<file path="src/rtl/alu.sv">
// 16-bit WISC ALU: combinational result path with registered zero/overflow/negative flags.
// Define ALU_SATURATE_EN to make ADD and SUB saturate on signed overflow instead of wrapping.
module alu (
    input  logic        clk,
    input  logic        rst,
    output logic [15:0] result,
    input  logic [15:0] a,
    input  logic [15:0] b,
    input  logic [3:0]  cmd,
    output logic        zero,
    output logic        ovfl,
    output logic        neg
);

    localparam logic [3:0] OpAdd    = 4'd0;
    localparam logic [3:0] OpPaddsb = 4'd1;
    localparam logic [3:0] OpSub    = 4'd2;
    localparam logic [3:0] OpAnd    = 4'd3;
    localparam logic [3:0] OpNor    = 4'd4;
    localparam logic [3:0] OpSll    = 4'd5;
    localparam logic [3:0] OpSrl    = 4'd6;
    localparam logic [3:0] OpSra    = 4'd7;
    localparam logic [3:0] OpLhb    = 4'd8;

    logic [15:0] sum;
    logic [15:0] diff;
    logic        add_ovf;
    logic        sub_ovf;
    logic [15:0] add_res;
    logic [15:0] sub_res;
    logic [3:0]  shamt;

    // Four independent signed nibble adds, each clamped to 0x7 / 0x8.
    function automatic logic [15:0] paddsb(input logic [15:0] x, input logic [15:0] y);
        logic [15:0] r;
        logic [3:0]  nx;
        logic [3:0]  ny;
        logic [3:0]  ns;
        r = 16'h0000;
        for (int i = 0; i < 4; i++) begin
            nx = x[i*4 +: 4];
            ny = y[i*4 +: 4];
            ns = nx + ny;
            if ((nx[3] == ny[3]) && (ns[3] != nx[3])) begin
                ns = nx[3] ? 4'h8 : 4'h7;
            end
            r[i*4 +: 4] = ns;
        end
        return r;
    endfunction

    always_comb begin
        sum     = a + b;
        diff    = a + ~b + 16'd1;
        add_ovf = (a[15] == b[15]) && (sum[15] != a[15]);
        sub_ovf = (a[15] != b[15]) && (diff[15] != a[15]);
        shamt   = b[3:0];
`ifdef ALU_SATURATE_EN
        // On overflow the true sign is a's sign, so clamp toward it.
        add_res = add_ovf ? {a[15], {15{~a[15]}}} : sum;
        sub_res = sub_ovf ? {a[15], {15{~a[15]}}} : diff;
`else
        add_res = sum;
        sub_res = diff;
`endif
    end

    always_comb begin
        result = 16'h0000;
        case (cmd)
            OpAdd:    result = add_res;
            OpPaddsb: result = paddsb(a, b);
            OpSub:    result = sub_res;
            OpAnd:    result = a & b;
            OpNor:    result = ~(a | b);
            OpSll:    result = a << shamt;
            OpSrl:    result = a >> shamt;
            OpSra:    result = 16'($signed(a) >>> shamt);
            OpLhb:    result = {b[7:0], a[7:0]};
            default:  result = 16'h0000;
        endcase
    end

    always_ff @(posedge clk) begin
        if (rst) begin
            zero <= 1'b0;
            ovfl <= 1'b0;
            neg  <= 1'b0;
        end else begin
            // Only cmd 0-7 touch zero; cmd 8-15 leave every flag alone.
            if (!cmd[3]) begin
                zero <= (result == 16'h0000);
            end
            if (cmd == OpAdd) begin
                ovfl <= add_ovf;
                neg  <= result[15];
            end else if (cmd == OpSub) begin
                ovfl <= sub_ovf;
                neg  <= result[15];
            end
        end
    end

endmodule

</file>
<file path="config.mk">
export PLATFORM = asap7
export DESIGN_NAME = alu
export DESIGN_NICKNAME = d
export VERILOG_FILES = /design/src/rtl/alu.sv
export SDC_FILE = /design/constraint.sdc
export NUM_CORES = 1
export LEC_CHECK = 0
export ABC_AREA = 1
export BUFFER_PORTS_ARGS = -buffer_cell BUFx4_ASAP7_75t_R
export CAP_MARGIN = 20
export CORE_MARGIN = 2.5
export CORE_UTILIZATION = 40
export CORNER = BC
export DETAILED_ROUTE_END_ITERATION = 12
export PLACE_DENSITY = 0.66
export SETUP_SLACK_MARGIN = 5.0
export SLEW_MARGIN = 30
export SYNTH_ARGS = -nofsm -noshare
export SYNTH_HDL_FRONTEND = slang
export SYNTH_SLANG_ARGS = --single-unit
</file>
<file path="constraint.sdc">
# times in ps, capacitances in fF
create_clock -name clk -period 290 [get_ports clk]
set_clock_uncertainty 10 [all_clocks]
set_input_delay 29 -clock clk [delete_from_list [all_inputs] [get_ports clk]]
set_output_delay 29 -clock clk [all_outputs]
set_load 2 [all_outputs]
</file>
# --- After elaboration in Yosys (flattened, before gate mapping) ---
# Cells that the tools add are included.
word_totals:
  input_bits: 38
  ff_bits: 3
  output_inout_bits: 19
  wordCells: 58
classes:
  bitwise_logic: 4
  shift: 3
  addsub: 7
  n_eq_ne: 19
  mux: 13
  reduce_logical: 9
op_table:
  columns: ["operator", "count"]
  rows:
  - ["one-hot mux 16 bit (9 select lines)", 1]
  - ["adder 16 bit", 2]
  - ["2-to-1 mux 4 bit", 8]
  - ["NOT 16 bit", 2]
  - ["adder 16 x 1 -> 16 bit, second input constant", 1]
  - ["adder 4 bit", 4]
  - ["AND 16 bit", 1]
  - ["equality test 4 x 3 -> 1 bit, second input constant", 4]
  - ["zero test 16 bit", 1]
  - ["bitwise OR 16 bit", 1]
  - ["<< shifter 16 x 4 -> 16 bit", 1]
  - ["right shift 16 x 4 -> 16 bit", 1]
  - [">>> shifter 16 x 4 -> 16 bit", 1]
  - ["equality test 4 x 2 -> 1 bit, second input constant", 2]
  - ["!= test 1 bit", 7]
  - ["logical AND 1 bit", 6]
  - ["equality test 1 bit", 4]
  - ["equality test 4 x 1 -> 1 bit, second input constant", 1]
  - ["equality test 4 bit, second input constant", 1]
  - ["zero test 4 bit", 1]
  - ["2-to-1 mux 1 bit", 4]
  - ["nonzero test 2 bit", 1]

# --- Logic depth before layout (Yosys ltp) ---
# Gate-level depths: netlist (run 1).
depth:
  depth_word: 7
  ltp_mapped: 17
  depth_no_buf: 16

# --- Least setup slack after synthesis (run 1) ---
# No wires, ideal clock.
synth_timing:
  path_kind: "input to register"
  startpoint: "input b[0]"
  endpoint: "register zero"
  required_time_ps: 269.9
  path_buffers: 1
  cell_stages: 15
  setup_ps: 10.1
  setup_slack_ps: 8.2
  arrival_time_ps: 261.7
  path_cell_list: "BUFx6f > NAND2x1 > INVx1 > FAx1 > INVx1 > AND3x1 > AOI211x1 > NAND3x1 > NOR2x1 > NAND3x2 > NOR3x1 > NAND2x1 > NOR2x2 > NAND3x1 > AOI21x1"
synth_between:
  elab_chain_cells: 6
  elab_cells_between_ends: 16
  cone_classes: "4 x add/sub; 1 x eq/ne; 3 x shift; 2 x mux; 4 x bitwise; 2 x reduce/logical"
synth_rtl:
  columns: ["element", "line_no", "rtl"]
  rows:
  - ["start, declared", "8", "input logic [15:0] b,"]
  - ["parallel branches: the longest is 4 deep, another holds adder 16 bit", null, null]
  - ["one-hot mux 16 bit (9 select lines) (*)", "70", "case (cmd)"]
  - ["via result[1]", "6", "output logic [15:0] result,"]
  - ["zero test 16 bit (*)", "92", "zero <= (result == 16'h0000);"]
  - ["end signal, assigned", "92", null]
  - ["end, declared", "10", "output logic zero,"]
# Mark *: on every way through the listed nets, which the timed path passes.
# A chain may end at the register's enable or synchronous reset.

# --- Worst setup path after layout (run 1) ---
layout_timing:
  startpoint: "input b[0]"
  endpoint: "output result[9]"
layout_between:
  elab_chain_cells: 4
  elab_cells_between_ends: 8
  cone_classes: "3 x add/sub; 3 x shift; 1 x mux; 1 x bitwise"
layout_rtl:
  columns: ["element", "line_no", "rtl"]
  rows:
  - ["NOT 16 bit", "54", "diff = a + ~b + 16'd1;"]
  - ["adder 16 bit", "54", null]
  - ["adder 16 x 1 -> 16 bit", "54", null]
  - ["one-hot mux 16 bit (9 select lines) (*)", "70", null]
  - ["end, declared", "6", null]
# Mark *: on every way between the ends. The rest lies on a longest branch, timed or not.

==> results.ini, run 1 <==
[outcome]
run_status=complete, no violations

[grt]
gr-usage-m3=0.158
overflow=0
grtUsagem4=0.0149
grt_max_degree=29
grt_busiest_layer=M2
first_global_vias=7281
grt_util_all_layers=0.0756
grt_pass1_wl_um=4020
use_m2=0.179

[power]
ir_drop_mv=3.08
sw_frac_of_total=0.563
leakagePower_nw=75.3
power.switching_w=0.000358
seqPwrFrac=0.027
pwr-share-clk=0.059
p_int_w=0.000277
p_total_w=0.000636
power_frac_comb=0.914
power_density_mw_per_mm2=5720

[yosys]
synth_common_cells=NAND2x1 (136), AOI21x1 (117), NOR2x1 (113)
yosysTopAreaCell=AOI21x1
yosysSeqAreaShare=0.00919
syn_avg_cell_area_um2=0.102
synth_nets=977
synthTopCellsByArea=AOI21x1 (14%), OAI21x1 (13%), NAND2x1 (12%)
syn_area_um2=95.2
synthArstFlopShare=0
synth_seq_cells=3
synthMostInstantiatedCell=NAND2x1
synthFlopType=DFFHQNx1
netlist_instances=934
yosysTopAreaCellShare=0.143
synth_cell_types=42
yosysWarnings=1

[place]
dp_cells=1125
io_buffers=56
place_ws_ps=-0.816
hpwl_um=2380
gp_congestion=0.610

[timing]
drv_slew=0
finalCriticalPeriod_ps=283
hold_viol=0
rsz0062_at_grt=no
worstMarginPinSlew_ps=64.8
post-route-period-util=0.975
fmax_mhz=3540
setup_ws_ps=7.33
setup_viol=0
slew_headroom=0.798
hold_ws_ps=9.62

[min_path]
hold_depth=3
min_from=rst
min_path_type=input pin to flop
holdPathEnd=zero

[cts]
cts-htree-levels=1
clkTransAtPathRegs_ps=8
cts_buffer_depth=2
cts_buffers=3
clock_sinks=3
cts_root_buffer=BUFx4
clock_latency_ps=33
cts_tree=done

[setup_path]
rr_worst_depth=3
worstPathCellList=BUFx6f > BUFx6f > BUFx12f > BUFx12f > BUFx6f > NOR2x2 > OA21x2 > OAI21x1 > AOI21x1 > OAI21x1 > NAND2x1 > NOR2x1 > NAND2x1 > NOR2x1 > INVx1 > BUFx4f
crit_top_cell=BUFx6f
critPathTopFamily=buffers and inverters
critPathMaxStageDelay_ps=21
slowest_stage=OA21x2
r2r_end=zero
worst-path-buf-inv=7
startpoint=b[0]
r2r_start=zero
crit_required_ps=251
arrival_ps=244
path_class=input pin to primary output
critPathLaunchType=input pin
timing.reg2reg.setup_slack_ps=206
worstPathMaxFanout=7
cp-end-kind=primary output

[die]
die_h_um=20.4
rows=56
dieArea_um2=417
fp.dieW_um=20.4
floorplan.initialDensity=0.409
coreArea_um2=233
num_io_pins=57

[detailed_routing]
wl_m3_um=1330
drc=0
drt_iter0_drc=92
first_pass_iters=4
wl_m4_um=283
dr_total_vias=8291
vias_per_cell=7.11
ant_nets=0
wl_m2_um=1030
drt_wl_total_um=2700
wl_per_cell_um=2.31

[layout]
final_cells=1166
area_growth_pct=16.6
final_nets=1098
final_util=0.477
layout-drive-gt1-share=0.335
antennaDiodeCount=0

[flow_run]
drv_cap=0

-- power by group through the flow --
stage                     combinational [W]  clock [W]  sequential, W
after CTS                          0.000559  0.0000378      0.0000171
after global placement             0.000550          0      0.0000174
final                              0.000581  0.0000376      0.0000171
after floorplan                    0.000444          0      0.0000173
after detailed placement           0.000552          0      0.0000174
after global routing               0.000603  0.0000390      0.0000171
-- worst register-to-register path, stage by stage (launching register included) --
cell,delay [ps]
DFFHQNx1,35
INVx1,11
NAND2x1,10
AOI21x1,9
-- area by class of cell --
type,count,area (um2)
clock buffers,4,0.379
inverters,137,6.59
multi-input cells,750,83.5
fillers,1292,122
well taps,112,3.27
repair buffers,160,16.4
flip-flops and latches,3,0.875
-- kinds of logic after synthesis --
family | share of synthesized area
AO/OA/AOI/OAI | 0.369
XOR/XNOR | 0.0371
adder cells (fa/ha/maj) | 0.0162
buffers and inverters | 0.120
flip-flops | 0.00919
AND/OR/NAND/NOR | 0.448
-- per-layer routing --
layer  vias up  part of all wire
M6           0                 0
M4          32              0.10
M5           0             0.021
M7           -                 0
M3         505              0.49
M2        4503              0.38
M1        3251                 -
-- registers in the layout, indices dropped and copies added (netlist names) --
signal and flops:
ovfl 1, zero 1, neg 1
-- cells in the final DEF, fill, tap and decap left out, types with 2 or more instances in the layout --
| cell | count |
|---|---|
| OR4x1 | 3 |
| NOR2x2 | 20 |
| OAI21x1 | 110 |
| INVx3 | 3 |
| BUFx3 | 85 |
| BUFx6f | 13 |
| BUFx2 | 2 |
| DFFHQNx1 | 3 |
| NAND3x2 | 2 |
| AND3x1 | 15 |
| NAND3x1 | 28 |
| INVx4 | 3 |
| NAND2x1 | 126 |
| BUFx12f | 4 |
| BUFx4 | 57 |
| OA21x2 | 21 |
| AND2x2 | 34 |
| XOR2x2 | 11 |
| NOR2x1 | 112 |
| OR3x1 | 3 |
| XNOR2x2 | 11 |
| OR2x2 | 12 |
| AOI22x1 | 9 |
| AOI21x1 | 117 |
| FAx1 | 5 |
| INVx2 | 21 |
| INVx1 | 109 |
| NAND2x2 | 38 |
| MAJx2 | 4 |
| AO21x1 | 38 |
| BUFx4f | 2 |
| AND2x4 | 4 |
| NOR3x1 | 13 |
| AOI211x1 | 5 |
| OAI22x1 | 2 |
-- how the worst max path moves through the flow --
stage / to / slack (ps) / depth (start not counted)
global placement: zero / 0.9 / 15
finish: result[9] / 7 / 16
CTS: result[14] / 4 / 14
detailed placement: zero / -0.8 / 18
floorplan: zero / 8 / 15
global route: result[9] / 4 / 16
-- timing repair --
action                                 CTS  global route
setup buffers                            5            31
gates cloned                             0             0
pin swaps                                6            32
setup endpoints to repair                6             8
resized for setup                        6            20
hold buffers                             1             0
endpoints found under the hold margin    1             0
-- per-stage QoR --
stage	instance area, um2	TNS (ps)
2_1_floorplan	95.2	0
3_3_place_gp	106	0
6_report	111	0
4_1_cts	107	0
3_5_place_dp	106	-0.816
5_1_grt	111	0
(Power assumes the default switching activity.)
==> inputs of run 2 (changes only) <==
--- a/config.mk
+++ b/config.mk
@@ -5,7 +5,6 @@
 export SDC_FILE = /design/constraint.sdc
 export NUM_CORES = 1
 export LEC_CHECK = 0
-export ABC_AREA = 1
 export BUFFER_PORTS_ARGS = -buffer_cell BUFx4_ASAP7_75t_R
 export CAP_MARGIN = 20
 export CORE_MARGIN = 2.5
==> results.ini, run 2 <==
[outcome]
run_status=complete, but fails checks
violations=negative setup slack

[cts]
clock_sinks=3  ; unchanged
cts-htree-levels=1  ; unchanged
cts_root_buffer=BUFx4
cts_buffers=3  ; unchanged
cts_buffer_depth=2  ; unchanged
cts_tree=done
clock_latency_ps=33  ; about the same
clkTransAtPathRegs_ps=7  ; about the same

[layout]
postLayoutCellArea_um2=116  ; +4.3%
reg.largest.list=neg x1, ovfl x1, zero x1
final_cell_mix=BUFx3 (224), AO21x1 (78), AND2x2 (60)
final_cells=1160  ; -0.51%
antennaDiodeCount=0  ; unchanged
layout-drive-gt1-share=0.577  ; +0.242
area_growth_pct=38.6
final_util=0.575  ; +0.0973
mostFrequentLayoutCell=BUFx3
final_nets=1100  ; +0.18%

[timing]
worstMarginPinSlew_ps=59.0  ; -5.75 ps
setup_viol=6  ; +6
setup_ws_ps=-8.03  ; -15.4 ps
drv_slew=0  ; unchanged
slew_headroom=0.816  ; +0.0180
fmax_mhz=3360  ; -5.2%
hold_viol=0  ; unchanged
finalCriticalPeriod_ps=298  ; +15.4 ps
post-route-period-util=1.03  ; +0.0529
rsz0062_at_grt=yes

[yosys]
syn_avg_cell_area_um2=0.105  ; +3.2%
synth_nets=837  ; -14%
syn_area_um2=83.6  ; -12%
synthTopCellsByArea=AO21x1 (8.3%), AND2x2 (6.7%), OA211x2 (6.4%)
synthArstFlopShare=0  ; unchanged
synth_seq_cells=3  ; unchanged
synthFlopType=DFFHQNx1
yosysTopAreaCellShare=0.0827  ; -0.0606
yosysWarnings=1  ; unchanged
synth_cell_types=47  ; +12%
synth_common_cells=AO21x1 (79), AND2x2 (64), INVx1 (61)
yosysSeqAreaShare=0.0105  ; +0.00128
yosysTopAreaCell=AO21x1
netlist_instances=794  ; -15%
synthMostInstantiatedCell=AO21x1

[power]
power_density_mw_per_mm2=6150  ; +7.4%
p_int_w=0.000406  ; +46%
power.switching_w=0.000307  ; -14%
seqPwrFrac=0.024  ; -0.003
ir_drop_mv=2.31  ; -25%
pwr-share-clk=0.053  ; -0.006
sw_frac_of_total=0.430  ; -0.133
power_frac_comb=0.924  ; +0.010
leakagePower_nw=84.1  ; +12%

[grt]
grt_max_degree=53  ; +83%
first_global_vias=8051  ; +11%
grt_pass1_wl_um=4240  ; +5.5%
overflow=0  ; unchanged
grt_util_all_layers=0.0847  ; +0.00917

[setup_path]
cp-end-kind=primary output
critPathLaunchType=input pin
path_class=input pin to primary output
worstPathCellList=BUFx4 > BUFx6f > XNOR2x2 > AND2x4 > AO32x1 > AO32x1 > AO32x1 > OR3x1 > AO21x1 > BUFx3 > NAND3x1 > BUFx4f
slowest_stage=XNOR2x2
worstPathMaxFanout=4  ; -3
arrival_ps=259  ; +15 ps
crit_top_cell=AO32x1
critPathMaxStageDelay_ps=29  ; +9 ps
crit_required_ps=251  ; about the same

[die]
die_h_um=19.5  ; -4.8%
coreArea_um2=202  ; -13%
fp.dieW_um=19.5  ; -4.8%
num_io_pins=57  ; unchanged
rows=52  ; -7.1%
floorplan.initialDensity=0.414  ; +0.00519
dieArea_um2=378  ; -9.3%

[detailed_routing]
first_pass_iters=4  ; unchanged
vias_per_cell=8.11  ; +14%
wl_per_cell_um=2.49  ; +7.9%
drt_iter0_drc=278  ; +200%
dr_total_vias=9405  ; +13%
ant_nets=0  ; unchanged
drt_wl_total_um=2890  ; +7.3%
drc=0  ; unchanged

[place]
gp_congestion=0.652  ; +6.8%
hpwl_um=2400  ; +0.65%
placed_cell_area_um2=111  ; +4.3%
io_buffers=56  ; unchanged
dp_cells=1131  ; +0.53%

[min_path]
min_path_type=input pin to flop

[flow_run]
drv_cap=0  ; unchanged

[run 2: what timing repair did]
| item | in CTS | in global routing |
|---|---|---|
| cloned | 2 | 2 |
| resized for setup | 55 | 18 |
| hold buffers | 0 | 0 |
| pin swaps | 31 | 30 |
| setup buffers | 15 | 6 |
| setup endpoints to repair | 12 | 14 |
[run 2: cells by family after synthesis]
| family | share of synthesized area |
|---|---|
| fa+ha+maj | 0.0311 |
| simple gates | 0.322 |
| buf+inv | 0.106 |
| xor+xnor | 0.0787 |
| compound gates | 0.452 |
| flops | 0.0105 |
[run 2: layout make-up]
cell class,instances,area (um2)
Clock buffer,4,0.379
Fill cell,1051,85.8
Inverter,63,3.05
Multi-Input combinational cell,656,74.9
Sequential cell,3,0.875
Tap cell,104,3.03
Timing Repair Buffer,330,33.7
[run 2: power by group through the flow]
stage | sequential, W | clock, W | combinational [W]
2_1_floorplan | 0.0000171 | 0 | 0.000416
3_3_place_gp | 0.0000171 | 0 | 0.000613
3_5_place_dp | 0.0000171 | 0 | 0.000616
4_1_cts | 0.0000168 | 0.0000382 | 0.000642
5_1_grt | 0.0000168 | 0.0000395 | 0.000676
6_report | 0.0000168 | 0.0000375 | 0.000658
[run 2: metal layers]
metal | GRT usage | up-vias | wire length, um
M1 | - | 3458 | -
M2 | 0.197 | 5007 | 969
M3 | 0.178 | 858 | 1400
M4 | 0.0197 | 82 | 463
M5 | 0.0112 | 0 | 61
M6 | 0 | 0 | 0
M7 | 0 | - | 0
[run 2: path summary, 6_finish.rpt]
check                to  start  slack, ps  depth (start not counted)
max reg2reg        zero   zero        198                          3
max          result[14]   a[8]         -8                         12
min reg2reg        ovfl   ovfl         36                          2
min                ovfl    rst          8                          3
[run 2: worst max-delay path: cells and delay by family]
kind | cells | cell delay, ps
AND/OR/NAND/NOR | 3 | 45
XOR/XNOR | 1 | 29
buffers and inverters | 4 | 59
AO/OA/AOI/OAI | 4 | 94
[run 2: metrics by stage]
stage	setup TNS [ps]	worst slack, ps	hold slack (ps)	total power [W]
CTS	-21.1	-6.07	7.93	0.000697
detailed placement	-229	-43.4	35.7	0.000633
floorplan	-46.1	-34.6	23.8	0.000433
global route	-66.8	-14.7	8.19	0.000732
global placement	-220	-40.7	35.3	0.000631
finish	-28.4	-8.03	8.38	0.000712
==> inputs of run 3 (changes only) <==
--- a/config.mk
+++ b/config.mk
@@ -7,6 +7,7 @@
 export LEC_CHECK = 0
 export BUFFER_PORTS_ARGS = -buffer_cell BUFx4_ASAP7_75t_R
 export CAP_MARGIN = 20
+export CORE_ASPECT_RATIO = 0.8
 export CORE_MARGIN = 2.5
 export CORE_UTILIZATION = 40
 export CORNER = BC
==> results.ini, run 3 (same netlist as run 2, synthesis figures left out) <==
[outcome]
run_status=complete, but fails checks
violations=negative setup slack

[timing]
slew_headroom=0.846  ; +0.0306
post-route-period-util=1.02  ; -0.00850
hold_viol=0  ; unchanged
setup_ws_ps=-5.56  ; +2.46 ps
worstMarginPinSlew_ps=49.2  ; -9.78 ps
finalCriticalPeriod_ps=296  ; -2.46 ps
fmax_mhz=3380  ; +0.83%
hold_ws_ps=8.12  ; -0.268 ps
drv_slew=0  ; unchanged
setup_viol=5  ; -1
rsz0062_at_grt=yes

[die]
rows=47  ; -9.6%
dieArea_um2=379  ; +0.24%
die_h_um=17.9  ; -7.8%
coreArea_um2=204  ; +1.3%
floorplan.initialDensity=0.409  ; -0.00515
num_io_pins=57  ; unchanged
fp.dieW_um=21.2  ; +8.8%

[layout]
reg.largest.list=neg x1, ovfl x1, zero x1
final_nets=1115  ; +1.4%
area_growth_pct=40.9
final_cell_mix=BUFx3 (232), AO21x1 (77), AND2x2 (61)
nFillCells=1107  ; +5.3%
antennaDiodeCount=0  ; unchanged
mostFrequentLayoutCell=BUFx3
layout-drive-gt1-share=0.591  ; +0.0143
postLayoutCellArea_um2=118  ; +1.6%

[detailed_routing]
vias_per_cell=8.13  ; +0.32%
first_pass_iters=4  ; unchanged
drc=0  ; unchanged
drt_iter0_drc=310  ; +12%
wl_m2_um=1040  ; +6.8%
wl_m4_um=586  ; +27%
drt_wl_total_um=3040  ; +5.2%
wl_per_cell_um=2.61  ; +4.7%
wl_m3_um=1360  ; -3.1%
ant_nets=0  ; unchanged
dr_total_vias=9476  ; +0.75%

[place]
placed_cell_area_um2=111  ; +0.48%
hpwl_um=2530  ; +5.5%
gp_congestion=0.660  ; +1.3%
io_buffers=56  ; unchanged

[grt]
grt_max_degree=16  ; -70%
overflow=0  ; unchanged
first_global_vias=8178  ; +1.6%
grt_util_all_layers=0.0911  ; +0.00641
grt_pass1_wl_um=4490  ; +6.0%

[flow_run]
drv_cap=0  ; unchanged

[cts]
cts_tree=done
cts-htree-levels=1  ; unchanged
clock_latency_ps=33  ; about the same
clock_sinks=3  ; unchanged
cts_buffers=3  ; unchanged
clkTransAtPathRegs_ps=7  ; about the same
cts_root_buffer=BUFx4
cts_buffer_depth=2  ; unchanged

[min_path]
holdPathEnd=ovfl
hold_depth=3  ; unchanged
min_path_type=input pin to flop
min_from=rst

[setup_path]
critPathLaunchType=input pin
arrival_ps=257  ; -2 ps
worstPathMaxFanout=7  ; +3
crit_required_ps=251  ; about the same
r2r_end=zero
r2r_start=zero
path_class=input pin to primary output
cp-end-kind=primary output
rr_worst_depth=3  ; unchanged
timing.reg2reg.setup_slack_ps=196  ; -2 ps

[power]
leakagePower_nw=86.3  ; +2.7%
power_density_mw_per_mm2=6210  ; +0.96%
ir_drop_mv=3.44  ; +49%

==> run 3: changes by cell type in the layout (fill, tap and decap cells not counted), sizes merged <==
cell / before / now
BUF: 334 / 349
==> run 3: routing by layer <==
metal,track usage,share of wire
M3,0.174,0.45
M5,0.00986,0.020
M6,0,0.00066
M7,0,0.00033
M2,0.214,0.34
M4,0.0426,0.19
==> run 3: power by group <==
part           leakage (nW)  switching [W]  internal [W]
Clock                 0.272     0.00000948     0.0000289
Sequential            0.492    0.000000234     0.0000166
Combinational          85.6       0.000305      0.000371
==> run 3: worst max-delay path, cell delays in order <==
cell and delay [ps]:
BUFx12f 11, BUFx12f 14, BUFx12f 16, BUFx6f 12
NAND2x1 6, OA21x2 17, BUFx3 16, AND2x2 14
OR3x1 23, OR3x1 22, AND5x1 20, OA211x2 30
INVx2 7, BUFx6f 12
==> run 3: cell type report <==
type,count,area [um2],area share
Clock buffer,4,0.379,0.00322
Inverter,63,3.09,0.0263
Multi-Input combinational cell,656,75.0,0.637
Sequential cell,3,0.875,0.00743
Tap cell,94,2.74,0.0233
Timing Repair Buffer,345,35.6,0.302
==> run 3: through the flow <==
step	std cells	utilization	setup slack (ps)	power (W)	setup TNS, ps
6_report	1165	0.576	-5.56	0.000731	-18.5
5_1_grt	1165	0.576	-8.63	0.000750	-39.5
4_1_cts	1159	0.570	-0.316	0.000711	-0.316
3_5_place_dp	1129	0.544	-36.6	0.000639	-224
3_3_place_gp	1129	0.544	-35.6	0.000636	-216
2_1_floorplan	794	-	-34.6	0.000433	-46.1
==> run 3: repair_timing <==
item	4_1_cts	5_1_grt
endpoints found under the setup margin	12	13
pin swaps	42	28
cloned	3	0
hold buffers	0	0
gates resized for setup	58	27
setup buffers	25	6
endpoints found under the hold margin	0	0
==> run 3: how the worst max path moves through the flow <==
stage                     from    endpoint  slack (ps)  cells after the start
after floorplan           b[0]        zero         -35                     14
after global placement    b[0]        zero         -36                     13
after detailed placement  b[0]        zero         -37                     13
after CTS                 b[0]  result[15]        -0.3                     13
after global routing      b[0]  result[12]          -9                     14
final                     b[0]  result[12]          -6                     14
